--- src/rtl/fetch_unit_pkg.sv ---
// rtl/fetch_unit_pkg.sv - shared types and constants for the fetch stage
package fetch_unit_pkg;

    // Bytes per instruction word; the fetch PC advances by this amount
    localparam int SIZE_WORD = 4;

    localparam int INST_WIDTH = 32;

    localparam logic [31:0] RESET_PC_DEFAULT = 32'h0000_0000;

    // IDLE: nothing outstanding, WAIT: one request outstanding,
    // DROP: the outstanding response belongs to a flushed path
    typedef enum logic [1:0] {
        ST_IDLE = 2'd0,
        ST_WAIT = 2'd1,
        ST_DROP = 2'd2
    } fetch_state_t;

endpackage

--- src/rtl/fetch_queue.sv ---
// rtl/fetch_queue.sv - synchronous FIFO of {pc, inst} pairs with flush
module fetch_queue #(
    parameter int DEPTH = 4,
    parameter int WIDTH = 64,
    localparam int PTR_W = $clog2(DEPTH),
    localparam int CNT_W = PTR_W + 1
) (
    input  logic             clk,
    input  logic             rst,
    input  logic             flush,
    input  logic             push,
    input  logic [WIDTH-1:0] push_data,
    input  logic             pop,
    output logic [WIDTH-1:0] head_data,
    output logic [CNT_W-1:0] count
);

    logic [WIDTH-1:0] mem [DEPTH];
    logic [PTR_W-1:0] rd_ptr;
    logic [PTR_W-1:0] wr_ptr;
    logic             do_push;
    logic             do_pop;

    // Guard against pops of an empty queue and pushes into a full one
    always_comb begin
        do_pop  = pop && (count != '0);
        do_push = push && ((count != CNT_W'(DEPTH)) || do_pop);
    end

    assign head_data = mem[rd_ptr];

    // Pointer, count and storage update; flush discards everything at once
    always_ff @(posedge clk or posedge rst) begin
        if (rst) begin
            rd_ptr <= '0;
            wr_ptr <= '0;
            count  <= '0;
            for (int i = 0; i < DEPTH; i++) begin
                mem[i] <= '0;
            end
        end else if (flush) begin
            rd_ptr <= '0;
            wr_ptr <= '0;
            count  <= '0;
        end else begin
            if (do_push) begin
                mem[wr_ptr] <= push_data;
                wr_ptr      <= wr_ptr + 1'b1;
            end
            if (do_pop) begin
                rd_ptr <= rd_ptr + 1'b1;
            end
            case ({do_push, do_pop})
                2'b10:   count <= count + 1'b1;
                2'b01:   count <= count - 1'b1;
                default: count <= count;
            endcase
        end
    end

endmodule

--- src/rtl/fetch_unit.sv ---
// rtl/fetch_unit.sv - multi-cycle instruction fetch stage with redirect flush
module fetch_unit
    import fetch_unit_pkg::*;
#(
    parameter int                      ADDRESS_BITS = 32,
    parameter logic [ADDRESS_BITS-1:0] RESET_PC     = ADDRESS_BITS'(RESET_PC_DEFAULT),
    parameter int                      QUEUE_DEPTH  = 4
) (
    input  logic                    clk,
    input  logic                    rst,
    output logic                    imem_req_valid,
    output logic [ADDRESS_BITS-1:0] imem_req_addr,
    input  logic                    imem_req_ready,
    input  logic                    imem_resp_valid,
    input  logic [INST_WIDTH-1:0]   imem_resp_data,
    output logic                    if_valid,
    output logic [ADDRESS_BITS-1:0] if_pc,
    output logic [INST_WIDTH-1:0]   if_inst,
    input  logic                    id_ready,
    input  logic                    redirect_valid,
    input  logic [ADDRESS_BITS-1:0] redirect_pc,
    input  logic                    halt,
    output logic                    fetch_fault
);

    localparam int CNT_W   = $clog2(QUEUE_DEPTH) + 1;
    localparam int ENTRY_W = ADDRESS_BITS + INST_WIDTH;

    fetch_state_t            state;
    logic [ADDRESS_BITS-1:0] fetch_pc;
    logic [ADDRESS_BITS-1:0] req_pc;
    logic [CNT_W-1:0]        count;
    logic [ENTRY_W-1:0]      head_data;
    logic                    req_fire;
    logic                    q_push;
    logic                    q_pop;

    // Request only when idle and a queue slot is guaranteed for the response
    always_comb begin
        imem_req_valid = !rst && (state == ST_IDLE) && !halt && !fetch_fault &&
                         !redirect_valid && (count < CNT_W'(QUEUE_DEPTH));
        imem_req_addr  = fetch_pc;
        req_fire       = imem_req_valid && imem_req_ready;
        q_push         = (state == ST_WAIT) && imem_resp_valid && !redirect_valid;
        q_pop          = if_valid && id_ready && !redirect_valid;
    end

    // Fetch FSM: owns the PC, tracks the outstanding request, handles redirects
    always_ff @(posedge clk or posedge rst) begin
        if (rst) begin
            state       <= ST_IDLE;
            fetch_pc    <= RESET_PC;
            req_pc      <= '0;
            fetch_fault <= 1'b0;
        end else if (redirect_valid) begin
            fetch_pc <= redirect_pc;
            if (redirect_pc[1:0] != 2'b00) begin
                fetch_fault <= 1'b1;
            end
            // An in-flight response is stale; drop it whenever it shows up
            case (state)
                ST_WAIT: state <= imem_resp_valid ? ST_IDLE : ST_DROP;
                ST_DROP: state <= imem_resp_valid ? ST_IDLE : ST_DROP;
                default: state <= ST_IDLE;
            endcase
        end else begin
            case (state)
                ST_IDLE: begin
                    if (req_fire) begin
                        req_pc   <= fetch_pc;
                        fetch_pc <= fetch_pc + ADDRESS_BITS'(SIZE_WORD);
                        state    <= ST_WAIT;
                    end
                end
                ST_WAIT: begin
                    if (imem_resp_valid) begin
                        state <= ST_IDLE;
                    end
                end
                ST_DROP: begin
                    if (imem_resp_valid) begin
                        state <= ST_IDLE;
                    end
                end
                default: state <= ST_IDLE;
            endcase
        end
    end

    fetch_queue #(
        .DEPTH (QUEUE_DEPTH),
        .WIDTH (ENTRY_W)
    ) u_queue (
        .clk       (clk),
        .rst       (rst),
        .flush     (redirect_valid),
        .push      (q_push),
        .push_data ({req_pc, imem_resp_data}),
        .pop       (q_pop),
        .head_data (head_data),
        .count     (count)
    );

    assign if_valid = (count != '0);
    assign if_pc    = head_data[ENTRY_W-1:INST_WIDTH];
    assign if_inst  = head_data[INST_WIDTH-1:0];

endmodule

--- config.mk ---
export PLATFORM = asap7
export DESIGN_NAME = fetch_unit
export DESIGN_NICKNAME = d
export VERILOG_FILES = /design/src/rtl/fetch_unit_pkg.sv /design/src/rtl/fetch_queue.sv /design/src/rtl/fetch_unit.sv
export SDC_FILE = /design/constraint.sdc
export NUM_CORES = 1
export LEC_CHECK = 0
export ABC_AREA = 1
export BUFFER_PORTS_ARGS = -buffer_cell BUFx2_ASAP7_75t_R
export CORE_MARGIN = 1.2
export CORE_UTILIZATION = 45
export CORNER = BC
export CTS_BUF_LIST = BUFx4_ASAP7_75t_R
export DETAILED_ROUTE_END_ITERATION = 16
export PLACE_DENSITY = 0.67
export SYNTH_ARGS = -nofsm -noshare
export SYNTH_HDL_FRONTEND = slang
export SYNTH_HIERARCHICAL = 1
export SYNTH_MINIMUM_KEEP_SIZE = 0
export SYNTH_SLANG_ARGS = --single-unit
--- constraint.sdc ---
# times in ps, capacitances in fF
create_clock -name clk -period 520 [get_ports clk]
set_clock_uncertainty 5 [all_clocks]
set_input_delay 26 -clock clk [delete_from_list [all_inputs] [get_ports clk]]
set_output_delay 26 -clock clk [all_outputs]
set_load 1 [all_outputs]
--- asap7_excerpts/config.mk ---
# Excerpt of asap7/config.mk
# A value set with ?= is a default, which the design's own settings replace.
export DONT_USE_CELLS          = *x1p*_ASAP7* *xp*_ASAP7*
export DONT_USE_CELLS          += SDF* ICG*
export IO_PLACER_H             ?= M4
export IO_PLACER_V             ?= M5
export PLACE_DENSITY ?= 0.60
export MIN_ROUTING_LAYER       ?= M2
export MIN_CLK_ROUTING_LAYER   ?= M4
export MAX_ROUTING_LAYER       ?= M7
--- asap7_excerpts/tech.lef ---
# Excerpt of asap7/lef/asap7_tech_1x_201209.lef
LAYER M1
  TYPE ROUTING ;
  DIRECTION VERTICAL ;
  PITCH 0.036 ;
  WIDTH 0.018 ;
END M1
LAYER M2
  TYPE ROUTING ;
  DIRECTION HORIZONTAL ;
  WIDTH 0.018 ;
  PITCH 0.045 0.036 ;
END M2
LAYER M3
  TYPE ROUTING ;
  DIRECTION VERTICAL ;
  PITCH 0.036 ;
  WIDTH 0.018 ;
END M3
LAYER M4
  TYPE ROUTING ;
  DIRECTION HORIZONTAL ;
  PITCH 0.048 ;
  WIDTH 0.024 ;
END M4
LAYER M5
  TYPE ROUTING ;
  DIRECTION VERTICAL ;
  PITCH 0.048 ;
  WIDTH 0.024 ;
END M5
LAYER M6
  TYPE ROUTING ;
  DIRECTION HORIZONTAL ;
  PITCH 0.064 ;
  WIDTH 0.032 ;
END M6
LAYER M7
  TYPE ROUTING ;
  DIRECTION VERTICAL ;
  PITCH 0.064 ;
  WIDTH 0.032 ;
  TYPE ROUTING ;
  DIRECTION VERTICAL ;
END M7
# Excerpt of asap7/lef/asap7sc7p5t_28_R_1x_220121a.lef
SITE asap7sc7p5t
  CLASS CORE ;
  SIZE 0.054 BY 0.270 ;
END asap7sc7p5t
--- asap7_excerpts/setRC.tcl ---
# Excerpt of asap7/setRC.tcl
# kohm/um and fF/um, for estimates until the routed wires are extracted.
set_layer_rc -layer M2 -resistance 4.62311E-02 -capacitance 1.84542E-01
set_layer_rc -layer M3 -resistance 3.63251E-02 -capacitance 1.53955E-01
set_layer_rc -layer M4 -resistance 2.03083E-02 -capacitance 1.89434E-01
set_layer_rc -layer M5 -resistance 1.93005E-02 -capacitance 1.71593E-01
set_layer_rc -layer M6 -resistance 1.18619E-02 -capacitance 1.76146E-01
set_layer_rc -layer M7 -resistance 1.25311E-02 -capacitance 1.47030E-01
set_wire_rc -signal -resistance 3.23151E-02 -capacitance 1.73323E-01
set_wire_rc -clock -resistance 5.13971E-02 -capacitance 1.44549E-01
--- asap7_excerpts/cells.lib ---
/* Excerpt of the cell library that the flow read, with its values unchanged. Cells: for some kinds
   of gate, the type with the most total area after synthesis (run 1). It also covers part of the
   worst setup path after synthesis (run 1). Some of that path's arcs have their delay table, in
   full. Units and nominal conditions, the same in each file, are given once. Other cells,
   attributes and tables are omitted. */
/* asap7/lib/NLDM/asap7sc7p5t_AO_RVT_FF_nldm_211120.lib.gz */
library (asap7sc7p5t_AO_RVT_FF_nldm_211120) {
  delay_model : table_lookup;
  capacitive_load_unit (1,ff);
  leakage_power_unit : "1pW";
  time_unit : "1ps";
  voltage_unit : "1V";
  input_threshold_pct_fall : 50;
  input_threshold_pct_rise : 50;
  nom_temperature : 0;
  nom_voltage : 0.77;
  output_threshold_pct_fall : 50;
  output_threshold_pct_rise : 50;
  slew_lower_threshold_pct_fall : 10;
  slew_lower_threshold_pct_rise : 10;
  slew_upper_threshold_pct_fall : 90;
  slew_upper_threshold_pct_rise : 90;
  operating_conditions (PVT_0P77V_0C) {
    process : 1;
    temperature : 0;
    voltage : 0.77;
  }
  cell (AO21x1_ASAP7_75t_R) {
    area : 0.08748;
    leakage_power () {
      value : 82.0151;
    }
    pin (Y) {
      direction : output;
      function : "(A1 * A2) + (B)";
    }
    pin (A1) {
      direction : input;
      capacitance : 0.620008;
    }
    pin (A2) {
      direction : input;
      capacitance : 0.634173;
    }
    pin (B) {
      direction : input;
      capacitance : 0.634463;
    }
  }
}
/* asap7/lib/NLDM/asap7sc7p5t_INVBUF_RVT_FF_nldm_220122.lib.gz */
library (asap7sc7p5t_INVBUF_RVT_FF_nldm_211120) {
  lu_table_template (delay_template_7x7_x1) {
    variable_1 : input_net_transition;
    variable_2 : total_output_net_capacitance;
  }
  cell (INVx1_ASAP7_75t_R) {
    area : 0.04374;
    pin (Y) {
      direction : output;
      function : "!A";
      timing () {
        related_pin : "A";
        timing_sense : negative_unate;
        timing_type : combinational;
        cell_fall (delay_template_7x7_x1) {
          index_1 ("5, 10, 20, 40, 80, 160, 320");
          index_2 ("0.72, 1.44, 2.88, 5.76, 11.52, 23.04, 46.08");
          values ( \
            "4.69356, 6.37879, 9.72935, 16.3992, 29.7051, 56.2699, 109.458", \
            "5.91043, 7.93671, 11.3697, 17.9746, 31.2557, 57.8164, 110.967", \
            "7.4414, 10.1602, 14.3589, 21.2492, 34.4354, 61.0358, 114.182", \
            "9.35102, 13.0167, 18.6943, 27.2499, 40.9069, 67.4718, 120.526", \
            "11.6061, 16.525, 24.021, 35.6269, 53.035, 80.1167, 133.667", \
            "14.0438, 20.6049, 30.6629, 45.8437, 69.4384, 104.651, 159.314", \
            "15.9662, 24.7547, 38.2493, 58.9832, 90.5531, 137.12, 207.424" \
          );
        }
      }
    }
    pin (A) {
      direction : input;
      capacitance : 0.683716;
    }
  }
}
/* asap7/lib/NLDM/asap7sc7p5t_OA_RVT_FF_nldm_211120.lib.gz */
library (asap7sc7p5t_OA_RVT_FF_nldm_211120) {
  lu_table_template (delay_template_7x7_x1) {
    variable_1 : input_net_transition;
    variable_2 : total_output_net_capacitance;
  }
  cell (OAI21x1_ASAP7_75t_R) {
    area : 0.11664;
    pin (Y) {
      direction : output;
      function : "(!A1 * !A2) + (!B)";
      timing () {
        related_pin : "A2";
        timing_sense : negative_unate;
        timing_type : combinational;
        cell_rise (delay_template_7x7_x1) {
          index_1 ("5, 10, 20, 40, 80, 160, 320");
          index_2 ("0.72, 1.44, 2.88, 5.76, 11.52, 23.04, 46.08");
          values ( \
            "7.62249, 9.5004, 13.1941, 20.5259, 35.1274, 64.3086, 122.646", \
            "8.79694, 10.7015, 14.4116, 21.754, 36.3768, 65.5727, 123.861", \
            "10.6223, 12.7978, 16.8088, 24.1873, 38.8103, 68.0325, 126.366", \
            "13.2696, 15.9262, 20.5735, 28.794, 43.4584, 72.717, 131.206", \
            "17.2274, 20.5181, 26.2519, 36.0986, 52.9224, 82.4706, 140.835", \
            "23.354, 27.4966, 34.5892, 46.7621, 66.4664, 100.974, 160.968", \
            "32.9131, 38.2257, 47.4283, 62.7154, 87.3468, 128.026, 197.173" \
          );
        }
      }
    }
    pin (A1) {
      direction : input;
      capacitance : 1.23921;
    }
    pin (A2) {
      direction : input;
      capacitance : 1.07892;
    }
    pin (B) {
      direction : input;
      capacitance : 1.37889;
    }
  }
}
/* asap7/lib/NLDM/asap7sc7p5t_SIMPLE_RVT_FF_nldm_211120.lib.gz */
library (asap7sc7p5t_SIMPLE_RVT_FF_nldm_250407) {
  lu_table_template (delay_template_7x7) {
    variable_1 : input_net_transition;
    variable_2 : total_output_net_capacitance;
  }
  cell (NAND2x1_ASAP7_75t_R) {
    area : 0.08748;
    cell_leakage_power : 73.0228;
    leakage_power () {
      value : 73.0228;
    }
    pin (Y) {
      direction : output;
      function : "(!A) + (!B)";
    }
    pin (A) {
      direction : input;
      capacitance : 1.07898;
    }
    pin (B) {
      direction : input;
      capacitance : 1.08055;
    }
  }
  cell (NOR2x1_ASAP7_75t_R) {
    area : 0.08748;
    cell_leakage_power : 45.8729;
    leakage_power () {
      value : 45.8729;
    }
    pin (Y) {
      direction : output;
      function : "(!A * !B)";
      timing () {
        related_pin : "B";
        timing_sense : negative_unate;
        timing_type : combinational;
        cell_fall (delay_template_7x7) {
          index_1 ("5, 10, 20, 40, 80, 160, 320");
          index_2 ("0.72, 1.44, 2.88, 5.76, 11.52, 23.04, 46.08");
          values ( \
            "5.76459, 7.58798, 11.061, 17.8188, 31.1867, 57.8425, 111.108", \
            "7.09374, 9.07232, 12.5792, 19.3799, 32.7821, 59.4597, 112.744", \
            "8.81029, 11.4265, 15.6103, 22.5113, 35.9617, 62.696, 115.993", \
            "11.1162, 14.5169, 20.0074, 28.5541, 42.3803, 69.1332, 122.453", \
            "14.1667, 18.6409, 25.8586, 37.1815, 54.4579, 82.1005, 135.469", \
            "18.2503, 24.149, 33.5791, 48.4299, 71.3225, 106.142, 161.47", \
            "23.5388, 31.4111, 43.8414, 63.4648, 93.5587, 139.744, 209.659" \
          );
        }
      }
    }
    pin (A) {
      direction : input;
      capacitance : 1.08944;
    }
    pin (B) {
      direction : input;
      capacitance : 1.10419;
    }
  }
}
/* asap7/lib/NLDM/asap7sc7p5t_SEQ_RVT_FF_nldm_220123.lib */
library (asap7sc7p5t_SEQ_RVT_FF_nldm_220123) {
  cell (DFFASRHQNx1_ASAP7_75t_R) {
    area : 0.37908;
    leakage_power () {
      value : 190.671;
    }
    pin (QN) {
      direction : output;
      function : "IQN";
    }
    pin (CLK) {
      direction : input;
      capacitance : 0.503152;
    }
    pin (D) {
      direction : input;
      capacitance : 0.623429;
    }
    pin (RESETN) {
      direction : input;
      capacitance : 0.802909;
    }
    pin (SETN) {
      direction : input;
      capacitance : 1.16446;
    }
    ff (IQN,IQNN) {
      clear : "!SETN";
      clocked_on : "CLK";
      next_state : "!D";
      preset : "!RESETN";
    }
  }
}
### Yosys cells after proc, flatten, opt, wreduce, memory -nomap -nowiden

Cells that the tools add are included.
W data, S select, Z words.

| word-level totals | value |
|---|---|
| input port bits | 71 |
| output and inout port bits | 99 |
| logic and storage cells | 83 |
| flip-flop bits (word level) | 330 |

| operators by class | value |
|---|---|
| $lt $le $gt $ge | 4 |
| $add $sub $neg | 5 |
| bitwise gates (word level) | 3 |
| reduce and logical (&&, ||, !) cells | 32 |
| muxes and demuxes | 21 |
| eq/ne operators | 7 |

Operators with widths:

| operator | count |
|---|---|
| $bwmux W256 | 1 |
| $mux W64 | 3 |
| $bmux W64 S2 | 1 |
| $demux W64 S2 | 1 |
| $mux W32 | 3 |
| $add A32 B3 Y32 const B | 1 |
| $mux W2 | 9 |
| $logic_and A1 B1 Y1 | 13 |
| $reduce_bool A2 Y1 | 5 |
| $reduce_and A2 Y1 | 4 |
| $ge A3 B3 Y1 const B | 2 |
| $ne A3 B3 Y1 const B | 2 |
| $not A2 Y3 | 2 |
| $pmux W3 S2 | 1 |
| $reduce_bool A3 Y1 | 2 |
| $add A2 B1 Y2 const B | 2 |
| $eq A2 B1 Y1 const B | 2 |
| $eq A2 B2 Y1 const B | 2 |
| $logic_not A1 Y1 | 4 |
| $pmux W2 S2 | 1 |
| $add A3 B1 Y3 const B | 1 |
| $lt A3 B1 Y1 const B | 1 |
| $lt A3 B3 Y1 const B | 1 |
| $mux W3 | 1 |
| other kinds (7) | 7 |

### Depth between registers and ports, before layout

Gate-level depths: netlist (run 1).

| depth | value |
|---|---|
| depth in word-level cells | 10 |
| depth in mapped cells | 12 |
| mapped depth without buffers | 10 |

### By module

The synthesis (run 1) kept the hierarchy.

Modules (own cells, without submodules):

| module | instances | cells an instance | area each (um^2) | seq. area each (um^2) |
|---|---|---|---|---|
| fetch_queue | 1 | 1248 | 192.194 | 99.698 |
| fetch_unit | 1 | 490 | 63.102 | 25.398 |

### Least setup slack after synthesis (run 1)

Ideal clock, no wire load.

| timing | value |
|---|---|
| path type | flip-flop to flip-flop |
| start | register u_queue.count[0] |
| end | register u_queue/mem[228] (netlist name) |
| library setup time | 15.1 ps |
| required time | 499.9 ps |
| arrival time | 233.7 ps |
| setup slack | 266.2 ps |
| period minus slack after synthesis | 253.8 ps |
| stages on the path, launching flop included | 13 |
| cell sequence | DFFASRHQNx1 > INVx1 > OR3x1 > AND3x1 > NOR2x2 > INVx1 > OAI21x1 > NOR2x1 > NAND3x1 > BUFx6f > BUFx4f > NOR2x1 > AOI21x1 |

| between the ends | value |
|---|---|
| word-level cells in the longest chain between the ends | 7 |
| elaborated cells between the ends (all ways) | 8 |
| those cells by class | 1 x eq/ne; 7 x reduce/logical |

Ends and longest elaborated chain:

| element | RTL line | source |
|---|---|---|
| from (decl) | fetch_queue.sv:15 | `output logic [CNT_W-1:0] count` |
| from (signal assigned) | fetch_queue.sv:54 | `2'b10: count <= count + 1'b1;` |
| from (signal assigned) | fetch_queue.sv:55 | `2'b01: count <= count - 1'b1;` |
| from (signal assigned) | fetch_queue.sv:56 | `default: count <= count;` |
| $reduce_bool A3 Y1 | fetch_unit.sv:104 | `assign if_valid = (count != '0);` |
| via if_valid | fetch_unit.sv:16 | `output logic if_valid,` |
| $logic_and A1 B1 Y1 (2 in series) | fetch_unit.sv:45 | `q_pop = if_valid && id_ready && !redirect_valid;` |
| via q_pop | fetch_unit.sv:36 | `logic q_pop;` |
| $logic_and A1 B1 Y1 | fetch_queue.sv:26 | `do_pop = pop && (count != '0);` |
| $logic_or A1 B1 Y1 | fetch_queue.sv:27 | `do_push = push && ((count != CNT_W'(DEPTH)) \|\| do_pop);` |
| $logic_and A1 B1 Y1 | fetch_queue.sv:27 |  |
| $reduce_and A2 Y1 (no line) | -- |  |
| to (signal, indexed assignment) | fetch_queue.sv:47 | `mem[wr_ptr] <= push_data;` |
| to (decl) | fetch_queue.sv:18 | `logic [WIDTH-1:0] mem [DEPTH];` |

The timed path passes the listed nets, and every way through them passes these cells.
A chain may end at the register's enable or synchronous reset.

### Worst setup path after layout (run 1)

| timing | value |
|---|---|
| start | register u_queue.count[0] |
| end | register u_queue/mem[199] (netlist name) |

| between the ends | value |
|---|---|
| word-level cells in the longest chain between the ends | 7 |
| elaborated cells between the ends (all ways) | 8 |
| those cells by class | 1 x eq/ne; 7 x reduce/logical |

Ends and longest elaborated chain:

| element | RTL line |
|---|---|
| $reduce_bool A3 Y1 | fetch_unit.sv:104 |
| $logic_and A1 B1 Y1 (2 in series) | fetch_unit.sv:45 |
| via q_pop | fetch_unit.sv:36 |
| $logic_and A1 B1 Y1 | fetch_queue.sv:26 |
| $logic_or A1 B1 Y1 | fetch_queue.sv:27 |
| $logic_and A1 B1 Y1 | fetch_queue.sv:27 |
| $reduce_and A2 Y1 (no line) | -- |

The timed path passes the listed nets, and every way through them passes these cells.

### The excerpt's cells in the synthesized netlist (run 1)

Instances and area:

| cell type | count | area of all instances (um^2) |
|---|---|---|
| DFFASRHQNx1 | 330 | 125.096 |
| AO21x1 | 299 | 26.157 |
| NAND2x1 | 274 | 23.970 |
| NOR2x1 | 224 | 19.596 |
| OAI21x1 | 36 | 4.199 |
| INVx1 | 90 | 3.937 |
| types not in the excerpt (22) | 485 | 52.342 |
| all cells | 1738 | 255.296 |

### Cell delays on the worst setup path before layout (run 1)

Ideal clock, no wire load.

| start of the path | value |
|---|---|
| path type | flip-flop to flip-flop |
| clock arrival at the launching flip-flop | 0.0 ps |

Arcs:

| cell type | arc | transitions | input transition (ps) | output load (fF) | cell delay (ps) | arrival at the output (ps) |
|---|---|---|---|---|---|---|
| DFFASRHQNx1 | CLK->QN | rise->rise | 0.0 | 4.68 | 50.8 | 50.8 |
| INVx1 | A->Y | rise->fall | 37.7 | 1.72 | 13.7 | 64.6 |
| OR3x1 | B->Y | fall->fall | 16.9 | 1.65 | 25.0 | 89.6 |
| AND3x1 | A->Y | fall->fall | 13.2 | 4.28 | 21.4 | 111.0 |
| NOR2x2 | B->Y | fall->rise | 23.0 | 1.91 | 10.6 | 121.5 |
| INVx1 | A->Y | rise->fall | 13.6 | 1.08 | 7.6 | 129.1 |
| OAI21x1 | A2->Y | fall->rise | 8.9 | 1.71 | 11.1 | 140.2 |
| NOR2x1 | B->Y | rise->fall | 19.2 | 2.84 | 15.3 | 155.5 |
| NAND3x1 | A->Y | fall->rise | 21.2 | 2.03 | 15.9 | 171.4 |
| BUFx6f | A->Y | rise->rise | 27.3 | 10.53 | 20.7 | 192.2 |
| BUFx4f | A->Y | rise->rise | 14.4 | 11.04 | 21.1 | 213.2 |
| NOR2x1 | B->Y | rise->fall | 19.6 | 1.24 | 10.6 | 223.9 |
| AOI21x1 | B->Y | fall->rise | 14.7 | 0.62 | 9.9 | 233.7 |

| end of the path | value |
|---|---|
| arrival time | 233.7 ps |
| required time | 499.9 ps |
| setup slack | 266.2 ps |

==> flow_metrics.tcl, run 1 <==
set metrics [dict create \
    synth.avg_cell_area_sq_um 0.147 \
    place_area_sq_um 279 \
    htreeDepth 2 \
    dp_cells 2309 \
    syn-cell-area_sq_um 255 \
    yosysWarnings 33 \
    clock_latency_ps 77 \
    grt_usage_pct 9.82 \
    post-route-util_pct 56.4 \
    status "finished, final reports clean" \
    min_path_type "in -> async" \
    rsz0062_at_grt "no" \
    wire_per_inst_um 2.01 \
    drtPass1Iterations 4 \
    drive_gt1_share_pct 31.8 \
    grt_start_max_net_pins 134 \
    yosysTopAreaCellShare_pct 49.0 \
    synthToLayoutAreaGrowth_pct 23.3 \
    finalCritPeriodShare_pct 69.5 \
    placementRows 87 \
    cts_buffer_depth 3 \
    relSlewSlack_pct 5.88 \
    netlist_instances 1738 \
    crit_type "reg -> reg" \
    postCtsSetupBuffers 0 \
    path_max_fanout 42 \
    grt_overflow 0 \
    grt_pass1_wl_um 8880 \
    ys_types 28 \
    fmax_ghz 2.77 \
    vias 18700 \
    crit_chain "INVx1, OR3x1, AND3x1, NOR2x2, INVx1, OAI21x1, NOR2x1, NAND3x2, BUFx6f, NOR2x1, BUFx2, AOI21x1, BUFx2" \
    routed_wirelength_um 5560 \
    finalSetupViolations 0 \
    clockRootBuffer "BUFx4" \
    required_ps 576 \
    end_kind "flop" \
    drt-m2-wl_um 2130 \
    wl_m3_um 2780 \
    dieArea_sq_um 687 \
    instances_no_fill 2762 \
    ir_worst_vdd_uv 1760 \
    via_per_inst 6.79 \
    cp.arrival_ps 417 \
    slowest_delay_ps 55 \
    power.leakage_nw 185 \
    final_area_sq_um 315 \
    die_w_um 26.2 \
    start_util_pct 45.7 \
    tightest_slew_ps 301 \
    io_pins 170 \
    drcViolationCount 0 \
    path_clk_slew_ps 12 \
    fin_nets 2624 \
    hold_violations 0 \
    grt_pass1_vias 17700 \
    seq_area_frac_synth_pct 49.0 \
    crit_path_top_delay_cell "DFFASRHQNx1" \
    clock_sinks 330 \
    die_h_um 26.2 \
    slew_violations 0 \
    cts_tree "done" \
    yosys.area.top_type "DFFASRHQNx1" \
    setup-tns-final_ps 0 \
    coreArea_sq_um 558 \
    io_buffers 169 \
    globalplace.congestion 0.533 \
    layout_min_cycle_time_ps 361 \
    ys_ff_latch 330 \
    cts_inserted_buffers 58 \
    wl_m4_um 526 \
    detail_route.iter0.violations 406 \
    start_kind "flop" \
    cap_viol_max_count 0 \
    antenna_left 0 \
    p_per_area_nw_per_um2 6030 \
    antenna_cells 0 \
    place_hpwl_um 3380 \
    synth_area_leaders "DFFASRHQNx1 49%, AO21x1 10%, NAND2x1 9.4%, NOR2x1 7.7%, AOI21x1 6.6%" \
    finalHoldWorstSlack_ps 5.97 \
]
## cell usage in the layout, fill, tap and decap left out, types with 5 or more instances in the layout
cell / count
BUFx6f: 10
INVx2: 12
BUFx2: 527
AOI22x1: 14
BUFx4: 89
BUFx3: 9
AND3x1: 6
NAND2x1: 272
DFFASRHQNx1: 330
AND2x2: 16
XOR2x2: 8
OA21x2: 130
AOI21x1: 145
NAND2x2: 5
TIEHIx1: 330
INVx1: 86
OR2x2: 5
NOR2x1: 224
OAI21x1: 36
NAND3x1: 17
AO21x1: 299
## area by class of cell
cell class / instances / area (sq um)
Tie cell: 330 / 14.4
Sequential cell: 330 / 125
Clock buffer: 89 / 9.08
Inverter: 95 / 4.36
Timing Repair Buffer: 549 / 41.6
Fill cell: 2918 / 243
Clock inverter: 6 / 0.350
Multi-Input combinational cell: 1189 / 115
Tap cell: 174 / 5.07
## Yosys cell counts, drive strengths merged
| master | instances |
|---|---|
| NAND2 | 277 |
| OR3 | 1 |
| OR2 | 5 |
| INV | 95 |
| NOR2 | 227 |
| XOR2 | 8 |
| OAI22 | 1 |
| AOI21 | 145 |
| AND2 | 16 |
| OA22 | 1 |
| BUF | 122 |
| AND4 | 2 |
| OAI21 | 36 |
| OA21 | 130 |
| AOI22 | 14 |
| DFFASRHQN | 330 |
| TIEHI | 2 |
| AO21 | 299 |
| NAND3 | 19 |
| OR4 | 2 |
| AND3 | 6 |
## logic make-up after synthesis
group           after synthesis  share of synthesized area (%)
compound gates              626                           24.6
flops                       330                           49.0
simple gates                555                           19.7
other cells                   2                         0.0343
buf+inv                     217                           6.12
xor+xnor                      8                          0.503
## metrics by stage
stage	worst slack [ps]	power, mW
after global routing	140	1.96
after floorplan	243	1.05
after detailed placement	164	1.11
after CTS	164	1.90
final	159	1.90
after global placement	166	1.10
## final timing paths
check,cells past startpoint,start,end,slack [ps]
setup / recovery,13,u_queue/count[0],u_queue/mem[199],159
hold / removal,4,rst,u_queue/count[0],6
setup reg to reg,13,u_queue/count[0],u_queue/mem[199],159
hold reg to reg,1,u_queue/mem[204],u_queue/mem[204],34
max in group asynchronous,5,rst,u_queue/mem[138],338
min in group clk,6,redirect_valid,imem_req_addr[2],7
## per-layer routing
metal	vias up	share of wire, %	global-route usage, %
M4	150	9.5	2.58
M3	1000	50	20.6
M7	-	0	0
M2	10600	38	23.0
M6	0	0	0
M5	0	2.2	1.71
M1	7002	-	-
## flip-flops by register name, summed over array words and instances, names as in the netlist
name            flops
u_queue/wr_ptr      2
u_queue/mem       256
u_queue/rd_ptr      2
fetch_fault         1
u_queue/count       3
req_pc             32
state               2
imem_req_addr      32
## worst max-delay path: cells and delay by family, from the launching register on
family                 cells  cell delay, ps
AO/OA/AOI/OAI              2              20
AND/OR/NAND/NOR            6             140
flip-flops                 1              55
buffers and inverters      5              96
## repair_timing
| action | in CTS | in global routing |
|---|---|---|
| endpoints found under the hold margin | 229 | 5 |
| resized for setup | 0 | 0 |
| hold buffers | 355 | 3 |
## where the power goes
| part | total (mW) | internal [mW] | switching (mW) |
|---|---|---|---|
| Sequential | 0.837 | 0.809 | 0.0274 |
| Combinational | 0.308 | 0.131 | 0.177 |
| Clock | 0.752 | 0.406 | 0.347 |
| Total | 1.90 | 1.35 | 0.552 |
(Power assumes the default switching activity.)
==> run 2, diff against run 1 <==
- PLACE_DENSITY: 0.67 -> unset
- clock period: 520 -> 350 ps (I/O delays scaled with it)
==> flow_metrics.tcl, run 2 (synthesized netlist as in run 1, its figures left out) <==
set metrics [dict create \
    combPwrFrac_pct 16.0 \
    post-route-util_pct 57.6 \
    place_hpwl_um 3520 \
    hold_violations 0 \
    drtPass1Iterations 4 \
    tightest_slew_ps 224 \
    coreArea_sq_um 558 \
    seqPwrFrac_pct 42.9 \
    final_area_sq_um 321 \
    fin_nets 2692 \
    drcViolationCount 0 \
    die_h_um 26.2 \
    relSlewSlack_pct 30.1 \
    cts_buffer_depth 3 \
    min_path_type "in -> reg" \
    grt_overflow 0 \
    synthToLayoutAreaGrowth_pct 25.8 \
    io_pins 170 \
    clockRootBuffer "BUFx4" \
    cp.arrival_ps 389 \
    path_max_fanout 15 \
    detail_route.iter0.violations 266 \
    final_common_cell "BUFx2" \
    grt_pass1_vias 17900 \
    top_register "u_queue/mem" \
    finalSetupViolations 0 \
    start_util_pct 45.7 \
    wire_per_inst_um 2.01 \
    postCtsSetupBuffers 0 \
    ir_worst_vdd_uv 2380 \
    p_per_area_nw_per_um2 9000 \
    htreeDepth 2 \
    clock_latency_ps 76 \
    clock_sinks 330 \
    p_int_mw 2.05 \
    die_w_um 26.2 \
    grt_pass1_wl_um 9190 \
    power.leakage_nw 193 \
    final_cell_mix "573 x BUFx2, 330 x DFFASRHQNx1, 330 x TIEHIx1" \
    cts_tree "done" \
    cap_viol_max_count 0 \
    vias 18900 \
    crit_type "reg -> reg" \
    place_area_sq_um 282 \
    r2r_slack_ps 16 \
    nFillCells 2970 \
    grt_start_max_net_pins 131 \
    hold_path_end "imem_req_addr[16]" \
    seqCellArea_sq_um 125 \
    globalplace.congestion 0.542 \
    largest_reg_flops 256 \
    slew_violations 0 \
    r2r_start "u_queue/count[0]" \
    routed_wirelength_um 5700 \
    rr_worst_depth 13 \
    rsz0062_at_grt "no" \
    cts_inserted_buffers 59 \
    finalHoldWorstSlack_ps 6.44 \
    placementRows 87 \
    io_buffers 169 \
    drive_gt1_share_pct 33.7 \
    multi_input_area_sq_um 115 \
    end_kind "flop" \
    path_clk_slew_ps 14 \
    start_kind "flop" \
    sw_frac_of_total_pct 28.9 \
    dieArea_sq_um 687 \
    setup-tns-final_ps 0 \
    finalCritPeriodShare_pct 95.3 \
    switchingPower_uw 837 \
    antenna_left 0 \
    status "finished, final reports clean" \
    antenna_cells 0 \
    required_ps 406 \
    grt_usage_pct 10.2 \
    worstHoldStart "redirect_pc[16]" \
    via_per_inst 6.66 \
    layout_min_cycle_time_ps 334 \
    fmax_ghz 3.00 \
    pwr-share-clk_pct 41.0 \
    rr_endpoint "u_queue/mem[138]" \
    min_path_cells 8 \
]
## run 2: cell count changes in the layout (fill, tap and decap cells not counted), sizes merged
cell,previous run,this run
BUF,638,713
## run 2: power groups by stage
| stage | clock network, mW | logic (mW) | registers, mW |
|---|---|---|---|
| after floorplan | 0 | 0.288 | 1.27 |
| after global placement | 0 | 0.372 | 1.27 |
| after detailed placement | 0 | 0.372 | 1.27 |
| after CTS | 1.20 | 0.463 | 1.24 |
| after global routing | 1.25 | 0.490 | 1.24 |
| final | 1.19 | 0.464 | 1.24 |
## run 2: timing repair
action                    4_1_cts  5_1_grt
hold endpoints to repair      303        1
resized for setup               0        0
hold buffers                  403        1
## run 2: layout make-up
class                           instances  area share [%]
Timing Repair Buffer                  616            14.7
Tie cell                              330            4.49
Clock buffer                           97            3.08
Inverter                               95            1.36
Tap cell                              174            1.58
Clock inverter                          6           0.109
Multi-Input combinational cell       1189            35.8
Sequential cell                       330            38.9
## run 2: metal layers
metal | vias up | track usage (%) | wire length [um]
M2 | 10700 | 24.1 | 2250
M4 | 159 | 2.63 | 486
M1 | 7145 | - | -
M7 | - | 0 | 0
M5 | 0 | 1.84 | 149
M3 | 890 | 21.0 | 2820
M6 | 0 | 0 | 0
## run 2: per-stage QoR
stage	total power, mW	worst slack, ps	instances
2_1_floorplan	1.56	81.2	2066
3_3_place_gp	1.64	53.7	2330
3_5_place_dp	1.64	49.9	2330
4_1_cts	2.90	21.7	2836
5_1_grt	2.99	4.46	2837
6_report	2.89	16.5	2837
## run 2: worst max-delay path by stage
stage | start | end | cells past startpoint
6_report | u_queue/count[0] | u_queue/mem[138] | 13
5_1_grt | u_queue/count[0] | u_queue/mem[140] | 13
4_1_cts | u_queue/count[0] | u_queue/mem[137] | 13
3_5_place_dp | u_queue/count[0] | u_queue/mem[139] | 11
3_3_place_gp | u_queue/count[0] | u_queue/mem[137] | 11
2_1_floorplan | rst | u_queue/count[0] | 1
## run 2: worst max-delay path: stages (launching register included)
cell and delay [ps]:
DFFASRHQNx1 56, INVx1 15, OR3x1 25, AND3x1 22, NOR2x2 11, INVx1 8, OAI21x1 12, NOR2x1 23
NAND3x2 41, BUFx3 36, NOR2x1 10, BUFx2 15, AOI21x1 8, BUFx2 14
==> run 3, diff against run 2 <==
- RECOVER_POWER: unset -> 100
==> flow_metrics.tcl, run 3 (synthesized netlist as in run 1, its figures left out) <==
set metrics [dict create \
    worstHoldStart "redirect_pc[16]" \
    path_clk_slew_ps 14 \
    placementRows 87 \
    start_kind "flop" \
    clock_latency_ps 77 \
    rsz0062_at_grt "no" \
    violations "capacitance limit, slew limit" \
    setup-tns-final_ps 0 \
    die_w_um 26.2 \
    ir_worst_vdd_uv 2380 \
    final_common_cell "BUFx2" \
    drcViolationCount 0 \
    path_max_fanout 20 \
    finalPower_mw 2.89 \
    cp.arrival_ps 390 \
    finalCritPeriodShare_pct 95.8 \
    drive_gt1_share_pct 33.4 \
    fin_nets 2692 \
    relSlewSlack_pct -31.7 \
    clockRootBuffer "BUFx4" \
    cap_viol_max_count 2 \
    wl_m4_um 479 \
    ctsHoldBuffers 403 \
    worstSetupStartpoint "u_queue/count[0]" \
    wl_m3_um 2830 \
    power.leakage_nw 189 \
    finalSetupViolations 0 \
    postCtsSetupBuffers 0 \
    via_per_inst 6.67 \
    clock_sinks 330 \
    grt_start_max_net_pins 131 \
    cts_tree "done" \
    hold_violations 0 \
    antenna_cells 0 \
    start_util_pct 45.7 \
    nFillCells 2988 \
    die_h_um 26.2 \
    drt-m2-wl_um 2260 \
    end_kind "flop" \
    required_ps 405 \
    routed_wirelength_um 5720 \
    cts_inserted_buffers 59 \
    cts_buffer_depth 3 \
    antenna_left 0 \
    p_per_area_nw_per_um2 9050 \
    detail_route.iter0.violations 256 \
    grt_usage_pct 10.2 \
    synthToLayoutAreaGrowth_pct 25.2 \
    grt_pass1_vias 17900 \
    wire_per_inst_um 2.02 \
    vias 18900 \
    crit_type "reg -> reg" \
    grt_pass1_wl_um 9190 \
    slew_violations 121 \
    grt_overflow 0 \
    ctsResizeCount 0 \
    dieArea_sq_um 687 \
    htreeDepth 2 \
    io_buffers 169 \
    io_pins 170 \
    fmax_ghz 2.98 \
    tightest_slew_ps 421 \
    top_register "u_queue/mem" \
    largest_reg_flops 256 \
    final_cell_mix "601 x BUFx2, 330 x DFFASRHQNx1, 330 x TIEHIx1" \
    drtPass1Iterations 4 \
    globalplace.congestion 0.542 \
    status "finished with violations" \
    layout_min_cycle_time_ps 335 \
    coreArea_sq_um 558 \
    r2r_start "u_queue/count[0]" \
    place_hpwl_um 3520 \
    min_path_type "in -> reg" \
]
[run 3: changes by cell type in the layout (fill, tap and decap cells not counted)]
cell	change
BUFx2	+28
BUFx3	-18
BUFx6f	-9
INVx1	+4
NAND2x1	+4
NAND2x2	-4
INVx2	-3
BUFx24	-1
INVx5	-1
NOR2x1	+1
NOR2x2	-1
[run 3: final timing paths]
path	slack, ps	depth (start not counted)	endpoint
setup reg to reg	15	11	u_queue/mem[181]
setup / recovery	15	11	u_queue/mem[181]
hold reg to reg	33	1	u_queue/mem[192]
min in group asynchronous	82	5	imem_req_addr[8]
max in group asynchronous	86	7	u_queue/mem[53]
hold / removal	6	8	imem_req_addr[16]
[run 3: critical path, cell delays in order, from the launching register on]
cell and delay [ps]:
DFFASRHQNx1 56, INVx1 15, OR3x1 25, AND3x1 22, NOR2x2 11, INVx1 8, OAI21x1 12, NOR2x1 23
NAND3x2 39, BUFx2 56, NOR2x1 18, AOI21x1 12
[run 3: routing by layer]
| metal | GRT usage (%) | share of wire [%] | vias up |
|---|---|---|---|
| M1 | - | - | 7145 |
| M2 | 24.1 | 40 | 10800 |
| M3 | 21.0 | 49 | 857 |
| M4 | 2.63 | 8.4 | 158 |
| M5 | 1.84 | 2.6 | 0 |
| M6 | 0 | 0 | 0 |
| M7 | 0 | 0 | - |
[run 3: per-stage QoR]
stage,util (%),setup WS (ps),cells,hold slack [ps],instance area [sq um]
after floorplan,-,81.2,2066,13.0,270
after global placement,50.4,53.7,2330,27.1,282
after detailed placement,50.4,49.9,2330,27.2,282
after CTS,57.5,21.7,2836,0.294,321
after global routing,57.3,4.55,2837,0.632,320
final,57.3,14.8,2837,6.31,320
[run 3: report_power, final]
part,total [mW],internal (mW),switching [mW]
Clock,1.19,0.656,0.531
Combinational,0.462,0.198,0.264
Sequential,1.24,1.20,0.0412
Total,2.89,2.06,0.836
[run 3: cell type report]
class	count	area, sq um	share of cell area (%)
inverters	95	4.26	1.33
multi-input cells	1189	115	35.9
clock buffers	97	9.90	3.10
clock inverters	6	0.350	0.109
well taps	174	5.07	1.59
repair buffers	616	45.9	14.4
flip-flops and latches	330	125	39.1
tie cells	330	14.4	4.52
